<file path="src/rtl/fwvip_wb_initiator_core.sv">
// Wishbone initiator: turns ready/valid requests into classic single-beat bus cycles
// and returns each result on a ready/valid response channel. A bus timeout forces an error.
module fwvip_wb_initiator_core #(
  parameter int ADDR_WIDTH     = 32,
  parameter int DATA_WIDTH     = 32,
  parameter int TIMEOUT_CYCLES = 256
) (
  input  logic                                      clock,
  input  logic                                      reset,
  input  logic [ADDR_WIDTH+DATA_WIDTH+DATA_WIDTH/8:0] req_dat,
  input  logic                                      req_valid,
  output logic                                      req_ready,
  output logic [DATA_WIDTH:0]                       rsp_dat,
  output logic                                      rsp_valid,
  input  logic                                      rsp_ready,
  output logic [ADDR_WIDTH-1:0]                     madr,
  output logic [DATA_WIDTH-1:0]                     mdat_w,
  input  logic [DATA_WIDTH-1:0]                     mdat_r,
  output logic                                      mwe,
  output logic                                      mstb,
  output logic [DATA_WIDTH/8-1:0]                   msel,
  input  logic                                      mack,
  input  logic                                      merr,
  output logic                                      mcyc
);

  localparam int SW = DATA_WIDTH / 8;
  localparam int CW = (TIMEOUT_CYCLES < 1) ? 1 : $clog2(TIMEOUT_CYCLES + 1);
  localparam logic [CW-1:0] CNT_LAST = (TIMEOUT_CYCLES == 0) ? '0 : CW'(TIMEOUT_CYCLES - 1);

  typedef enum logic [1:0] {IDLE, BUS, RSP} state_t;

  state_t                  state, state_n;
  logic [CW-1:0]           cnt, cnt_n;
  logic [ADDR_WIDTH-1:0]   madr_n;
  logic [DATA_WIDTH-1:0]   mdat_w_n;
  logic [SW-1:0]           msel_n;
  logic                    mwe_n, mcyc_n, mstb_n, rsp_valid_n;
  logic [DATA_WIDTH:0]     rsp_dat_n;

  assign req_ready = (state == IDLE) && reset;

  always_comb begin
    state_n     = state;
    cnt_n       = cnt;
    madr_n      = madr;
    mdat_w_n    = mdat_w;
    msel_n      = msel;
    mwe_n       = mwe;
    mcyc_n      = mcyc;
    mstb_n      = mstb;
    rsp_valid_n = rsp_valid;
    rsp_dat_n   = rsp_dat;
    case (state)
      IDLE: begin
        if (req_valid) begin
          {madr_n, mdat_w_n, msel_n, mwe_n} = req_dat;
          mcyc_n  = 1'b1;
          mstb_n  = 1'b1;
          cnt_n   = '0;
          state_n = BUS;
        end
      end
      BUS: begin
        // Error dominates a simultaneous ack; the timeout only fires when the target stays silent.
        if (mack || merr) begin
          mcyc_n      = 1'b0;
          mstb_n      = 1'b0;
          mwe_n       = 1'b0;
          rsp_dat_n   = {(merr ? {DATA_WIDTH{1'b0}} : mdat_r), merr};
          rsp_valid_n = 1'b1;
          state_n     = RSP;
        end else if ((TIMEOUT_CYCLES != 0) && (cnt == CNT_LAST)) begin
          mcyc_n      = 1'b0;
          mstb_n      = 1'b0;
          mwe_n       = 1'b0;
          rsp_dat_n   = {{DATA_WIDTH{1'b0}}, 1'b1};
          rsp_valid_n = 1'b1;
          state_n     = RSP;
        end else if (cnt != '1) begin
          cnt_n = cnt + 1'b1;
        end
      end
      RSP: begin
        if (rsp_ready) begin
          rsp_valid_n = 1'b0;
          state_n     = IDLE;
        end
      end
      default: state_n = IDLE;
    endcase
  end

  always_ff @(posedge clock) begin
    if (!reset) begin
      state     <= IDLE;
      cnt       <= '0;
      madr      <= '0;
      mdat_w    <= '0;
      msel      <= '0;
      mwe       <= 1'b0;
      mcyc      <= 1'b0;
      mstb      <= 1'b0;
      rsp_valid <= 1'b0;
      rsp_dat   <= '0;
    end else begin
      state     <= state_n;
      cnt       <= cnt_n;
      madr      <= madr_n;
      mdat_w    <= mdat_w_n;
      msel      <= msel_n;
      mwe       <= mwe_n;
      mcyc      <= mcyc_n;
      mstb      <= mstb_n;
      rsp_valid <= rsp_valid_n;
      rsp_dat   <= rsp_dat_n;
    end
  end

endmodule
</file>
<file path="config.mk">
export PLATFORM = ihp-sg13g2
export DESIGN_NAME = fwvip_wb_initiator_core
export DESIGN_NICKNAME = d
export VERILOG_FILES = /design/src/rtl/fwvip_wb_initiator_core.sv
export SDC_FILE = /design/constraint.sdc
export NUM_CORES = 1
export LEC_CHECK = 0
export BUFFER_PORTS_ARGS = -buffer_cell sg13g2_buf_4
export CORE_MARGIN = 25
export CORE_UTILIZATION = 50
export DETAILED_ROUTE_END_ITERATION = 12
export MAX_ROUTING_LAYER = Metal4
export PLACE_DENSITY = 0.87
export SLEW_MARGIN = 20
export SYNTH_ARGS = -nofsm -noshare
export SYNTH_HDL_FRONTEND = slang
export SYNTH_SLANG_ARGS = --single-unit
</file>
<file path="constraint.sdc">
create_clock -name clock -period 1.1 [get_ports clock]
set_input_delay 0.11 -clock clock [delete_from_list [all_inputs] [get_ports clock]]
set_output_delay 0.11 -clock clock [all_outputs]
set_load 0.01 [all_outputs]
</file>
* Word-level counts from Yosys, hierarchy flattened *
Index checks and enable logic that the tools add are counted.

storage, ports and cells
  register bits = 115
  word-level logic and storage cells = 55
  output and inout port bits = 106
  bits of input ports = 107

cells by class
  add/subtract/negate cells = 1
  reductions and logical operators = 12
  mux-type cells = 23
  eq/ne operators = 10

operators with widths
  operator             number
  $mux 33              2
  $mux 9               4
  $mux 32              1
  $pmux 9 s2           1
  $ne 2x2->1 const B   5
  $add 9x1->9 const B  1
  $eq 9x8->1 const B   1
  $ne 9x9->1 const B   1
  $reduce_and 3->1     3
  $mux 2               4
  $mux 1               7
  $pmux 1 s2           3
  $pmux 2 s3           1
  $reduce_bool 2->1    3
  $reduce_and 5->1     1
  $reduce_and 2->1     2
  $ne 3x3->1 const B   1
  $eq 2x1->1 const B   1
  $eq 2x2->1 const B   1
  $logic_not 2->1      1
  $logic_and 1x1->1    1
  $logic_or 1x1->1     1

* Logic depth before layout (Yosys ltp) *
  depth after elaboration = 5
  mapped depth = 6
  gate-level depth less buffers = 4

* Least setup slack after synthesis *
No wires, ideal clock.

  path type = flip-flop to flip-flop
  start = register cnt[5]
  end = register rsp_dat[10]
  required time = 979 ps
  setup time = 121 ps
  clock period less this slack = 968 ps
  setup slack = 132 ps
  cell stages (with the launch flop) = 7
  data arrival time = 847 ps
  path through = dfrbpq_1 and4_1 nand4_1 nand3_1 buf_8 buf_16 o21ai_1

between the ends
  word-level cells in the longest chain between the ends = 3

ends and longest elaborated chain
  item                                line  text
  start, declared                     34    logic [CW-1:0] cnt, cnt_n;
  start signal, assigned              108   cnt <= cnt_n;
  $eq 9x8->1                          73    end else if ((TIMEOUT_CYCLES != 0) && (cnt == CNT_LAST)) begin
  $reduce_bool 2->1 (no source line)  -
  $reduce_and 2->1 (no source line)   -
  end signal, assigned                116   rsp_dat <= rsp_dat_n;
  end, declared                       13    output logic [DATA_WIDTH:0] rsp_dat,

Every way passes these cells.
A chain may end at the register's enable or synchronous reset.

* Final worst setup path *
  start = register cnt[7]
  end = register rsp_valid

between the ends
  word-level cells in the longest chain between the ends = 3

ends and longest elaborated chain
  item                               line  text
  $eq 9x8->1                         73
  $ne 3x3->1 (no source line)        -
  $reduce_and 3->1 (no source line)  -
  end signal, assigned               115   rsp_valid <= rsp_valid_n;
  end, declared                      14    output logic rsp_valid,

Every way passes these cells.

==> metrics.txt <==
# TYPE chip_impl_metric gauge
chip_impl_metric{name="drc",unit=""} 0
chip_impl_metric{name="clock_latency_late_sink",unit="ns"} 0.44
chip_impl_metric{name="post_synth.cell_area_avg",unit="um^2"} 17.5
chip_impl_info{name="synth_area_leader_cell",value="sg13g2_dfrbpq_1"} 1
chip_impl_metric{name="die_h",unit="um"} 187
chip_impl_info{name="worst_hold_startpoint",value="req_valid"} 1
chip_impl_metric{name="cts_sinks",unit=""} 115
chip_impl_info{name="critical-path-slowest-cell",value="sg13g2_a221oi_1"} 1
chip_impl_metric{name="synth_top_area_frac",unit=""} 0.605
chip_impl_metric{name="max_slew_margin",unit=""} 0.891
chip_impl_metric{name="ys_types",unit=""} 29
chip_impl_metric{name="die_area",unit="mm^2"} 0.0348
chip_impl_metric{name="syn-instance-count",unit=""} 533
chip_impl_metric{name="wirelength",unit="mm"} 46.2
chip_impl_info{name="crit_path_cell_trace",value="and4_1 -> buf_2 -> and3_2 -> o21ai_1 -> a221oi_1"} 1
chip_impl_metric{name="timing.final.max_slew_violations",unit=""} 0
chip_impl_info{name="cts_tree",value="done"} 1
chip_impl_metric{name="syn_to_final_growth",unit="%"} 78.1
chip_impl_info{name="clk_root_buffer_cell",value="sg13g2_buf_4"} 1
chip_impl_metric{name="postLayoutSetupSlackWorst",unit="ns"} -0.199
chip_impl_info{name="synth_common_cells",value="sg13g2_dfrbpq_1 (115), sg13g2_nand2_1 (98), sg13g2_a21oi_1 (75)"} 1
chip_impl_metric{name="maximum_single_stage_delay_on_the_critical_path",unit="ns"} 0.28
chip_impl_metric{name="synthesis.area",unit="mm^2"} 0.00932
chip_impl_info{name="min_delay_worst_type",value="input port to flop"} 1
chip_impl_metric{name="drt_first_iter_violations",unit=""} 1379
chip_impl_info{name="yosys_most_used_dff",value="sg13g2_dfrbpq_1"} 1
chip_impl_metric{name="grt_pass1_vias",unit=""} 6486
chip_impl_metric{name="final_nets",unit=""} 1176
chip_impl_metric{name="rows",unit=""} 35
chip_impl_metric{name="timing_hold_violations_final",unit=""} 0
chip_impl_metric{name="worst_clock_skew",unit="ns"} 0.0131
chip_impl_info{name="startpoint_of_the_worst_setup_timing_path",value="cnt[7]"} 1
chip_impl_metric{name="design.portCount",unit=""} 213
chip_impl_metric{name="finalSetupViolCount",unit=""} 69
chip_impl_info{name="criticalPathCategory",value="flop to flop"} 1
chip_impl_info{name="endpoint_kind",value="flop"} 1
chip_impl_metric{name="drt-vias-per-instance",unit=""} 6.80
chip_impl_metric{name="floorplan.core_area",unit="mm^2"} 0.0180
chip_impl_info{name="rsz0062_at_grt",value="yes"} 1
chip_impl_metric{name="postSynthRegisterBits",unit=""} 115
chip_impl_info{name="r2r_start",value="cnt[7]"} 1
chip_impl_metric{name="synth_sequential_area_ratio",unit=""} 0.605
chip_impl_metric{name="clkSlewWorstSetupHoldPaths",unit="ns"} 0.05
chip_impl_metric{name="vdd_drop_max",unit="mV"} 20.9
chip_impl_metric{name="htree_num_levels",unit=""} 5
chip_impl_metric{name="port_buffers",unit=""} 212
chip_impl_metric{name="initial_utilization",unit=""} 0.519
chip_impl_metric{name="dr.pass1.iters",unit=""} 6
chip_impl_metric{name="grt_max_degree",unit=""} 17
chip_impl_metric{name="antenna_violations_before_repair",unit=""} 0
chip_impl_metric{name="maxClockFrequency",unit="GHz"} 0.770
chip_impl_metric{name="drv_fanout",unit=""} 1
chip_impl_metric{name="grt_first_pass_wirelength",unit="mm"} 54.3
chip_impl_metric{name="detailroute.via_count",unit=""} 7342
chip_impl_metric{name="whs",unit="ns"} 0.0540
chip_impl_metric{name="route.antenna.remaining_nets",unit=""} 0
chip_impl_metric{name="worst-path-max-fanout",unit=""} 3
chip_impl_metric{name="worst_slack_at_placement",unit="ns"} -0.0473
chip_impl_metric{name="tritoncts.num_buffers",unit=""} 49
chip_impl_metric{name="cp.arrival",unit="ns"} 1.53
chip_impl_metric{name="p_per_area",unit="mW/mm^2"} 687
chip_impl_metric{name="clk_path_buf_depth",unit=""} 3
chip_impl_metric{name="critical_path_required",unit="ns"} 1.33
chip_impl_metric{name="postLayoutCoreUtil",unit=""} 0.923
chip_impl_info{name="failed_checks",value="fanout limit, setup timing"} 1
chip_impl_metric{name="metal2Wirelength",unit="mm"} 21.2
chip_impl_metric{name="final_layout_size_suffix_gt1_frac",unit=""} 0.312
chip_impl_metric{name="insertedDiodeCount",unit=""} 0
chip_impl_metric{name="route.metal3.wl",unit="mm"} 15.8
chip_impl_metric{name="placed_cells_incl_taps",unit=""} 894
chip_impl_metric{name="die_width",unit="um"} 187
chip_impl_info{name="timing.critical_path.from_type",value="flop"} 1
chip_impl_info{name="synth.top_cells.by_area",value="sg13g2_dfrbpq_1 (60%), sg13g2_nand2_1 (7.6%), sg13g2_a21oi_1 (7.3%)"} 1
chip_impl_metric{name="global_route.overflow_total",unit=""} 0
chip_impl_metric{name="leak_pwr",unit="nW"} 310
chip_impl_metric{name="finish.cell_count_without_fillers",unit=""} 1080
chip_impl_metric{name="dp.final_hpwl",unit="mm"} 20.7
chip_impl_metric{name="post_drt_wl_per_cell",unit="um"} 42.8
chip_impl_metric{name="num_tap_cells",unit=""} 0
chip_impl_info{name="yosysMostFrequentCell",value="sg13g2_dfrbpq_1"} 1
chip_impl_metric{name="yosys_warnings",unit=""} 1
chip_impl_metric{name="worst_pin_slew",unit="ns"} 0.273
chip_impl_metric{name="sequential_cell_area",unit="mm^2"} 0.00564
chip_impl_metric{name="num-fill-cells",unit=""} 315
chip_impl_metric{name="finalWeightedCongestion",unit=""} 0.693
chip_impl_metric{name="metal4WireLength",unit="mm"} 9.24
chip_impl_info{name="outcome",value="finished, violations left"} 1
chip_impl_metric{name="post-route-min-period",unit="ns"} 1.30
chip_impl_metric{name="fin_crit_sh",unit=""} 1.18
chip_impl_metric{name="grtUsageTotal",unit=""} 0.200
chip_impl_metric{name="multiInputGateArea",unit="mm^2"} 0.00302
chip_impl_metric{name="cap_viol_max_count",unit=""} 0
==> placed cells by master (no fill, tap or decap), types with 3 or more instances in the layout <==
cell / netlist / final
sg13g2_buf_16: 3 / 3
sg13g2_buf_1: 33 / 51
sg13g2_mux2_1: 4 / 4
sg13g2_buf_8: 4 / 33
sg13g2_nand2_1: 98 / 93
sg13g2_nand2_2: 5 / 10
sg13g2_nand4_1: 4 / 4
sg13g2_and2_1: 5 / 4
sg13g2_dfrbpq_2: 0 / 4
sg13g2_dfrbpq_1: 115 / 111
sg13g2_buf_4: 0 / 247
sg13g2_nand3_1: 72 / 72
sg13g2_tiehi: 1 / 115
sg13g2_inv_1: 41 / 54
sg13g2_a21oi_2: 0 / 4
sg13g2_o21ai_1: 37 / 37
sg13g2_a21oi_1: 75 / 71
sg13g2_buf_2: 3 / 24
sg13g2_dlygate4sd3_1: 0 / 105
sg13g2_nor2_1: 10 / 9
==> flip-flops by register name, summed over array words and instances, names as in the netlist <==
signal / flops
madr: 32
rsp_dat: 33
state: 2
cnt: 9
mdat_w: 32
mwe: 1
mcyc: 1
rsp_valid: 1
msel: 4
==> kinds of logic (layout without fill, tap and decap cells) <==
group,after synthesis,in the layout,share of synthesized area
simple gates,213,213,0.195
flops,115,115,0.605
compound gates,116,116,0.115
buf+inv,84,517,0.0773
mux,4,4,0.00779
other cells,1,115,0.000779
==> report_power, final <==
| group | switching [W] | internal (W) |
|---|---|---|
| clock network | 0.00167 | 0.00220 |
| logic | 0.000733 | 0.000796 |
| registers | 0.000108 | 0.00588 |
==> area by class of cell <==
class,instances,share of cell area
clock buffers,49,0.0516
multi-input cells,333,0.182
inverters,41,0.0134
repair buffers,414,0.358
tie cells,115,0.0503
clock inverters,13,0.00426
flip-flops and latches,115,0.340
==> critical path: cells and delay by family, from the launching register on <==
kind,cells,cell delay (ns)
AO/OA/AOI/OAI,2,0.39
AND/OR/NAND/NOR,2,0.37
flip-flops,1,0.23
buffers and inverters,1,0.11
==> worst paths after layout <==
kind / to / slack, ns / cells past startpoint
max: rsp_valid / -0.20 / 5
min: cnt[8] / 0.05 / 3
max reg2reg: rsp_valid / -0.20 / 5
min reg2reg: msel[1] / 0.31 / 2
==> metal layers <==
metal / GRT usage / part of all wire / vias to the layer above
Metal2: 0.401 / 0.46 / 3562
Metal5: - / 0 / -
Metal1: - / - / 2842
Metal3: 0.169 / 0.34 / 938
Metal4: 0.0401 / 0.20 / 0
==> metrics by stage <==
| stage | cell area [um^2] | power (W) | TNS [ns] |
|---|---|---|---|
| 2_1_floorplan | 10100 | 0.00641 | 0 |
| 3_3_place_gp | 13400 | 0.00696 | 0 |
| 3_5_place_dp | 13400 | 0.00699 | -0.373 |
| 4_1_cts | 16100 | 0.0107 | -0.0426 |
| 5_1_grt | 16600 | 0.0116 | -6.47 |
| 6_report | 16600 | 0.0114 | -4.20 |
==> repair_timing <==
item                                   4_1_cts  5_1_grt
cloned                                       0        0
gates resized for setup                      9       71
hold buffers                               105        0
endpoints found under the hold margin      105        0
setup endpoints to repair                   32       83
setup buffers                                3       16
pin swaps                                    6       12
(Power assumes the default switching activity.)
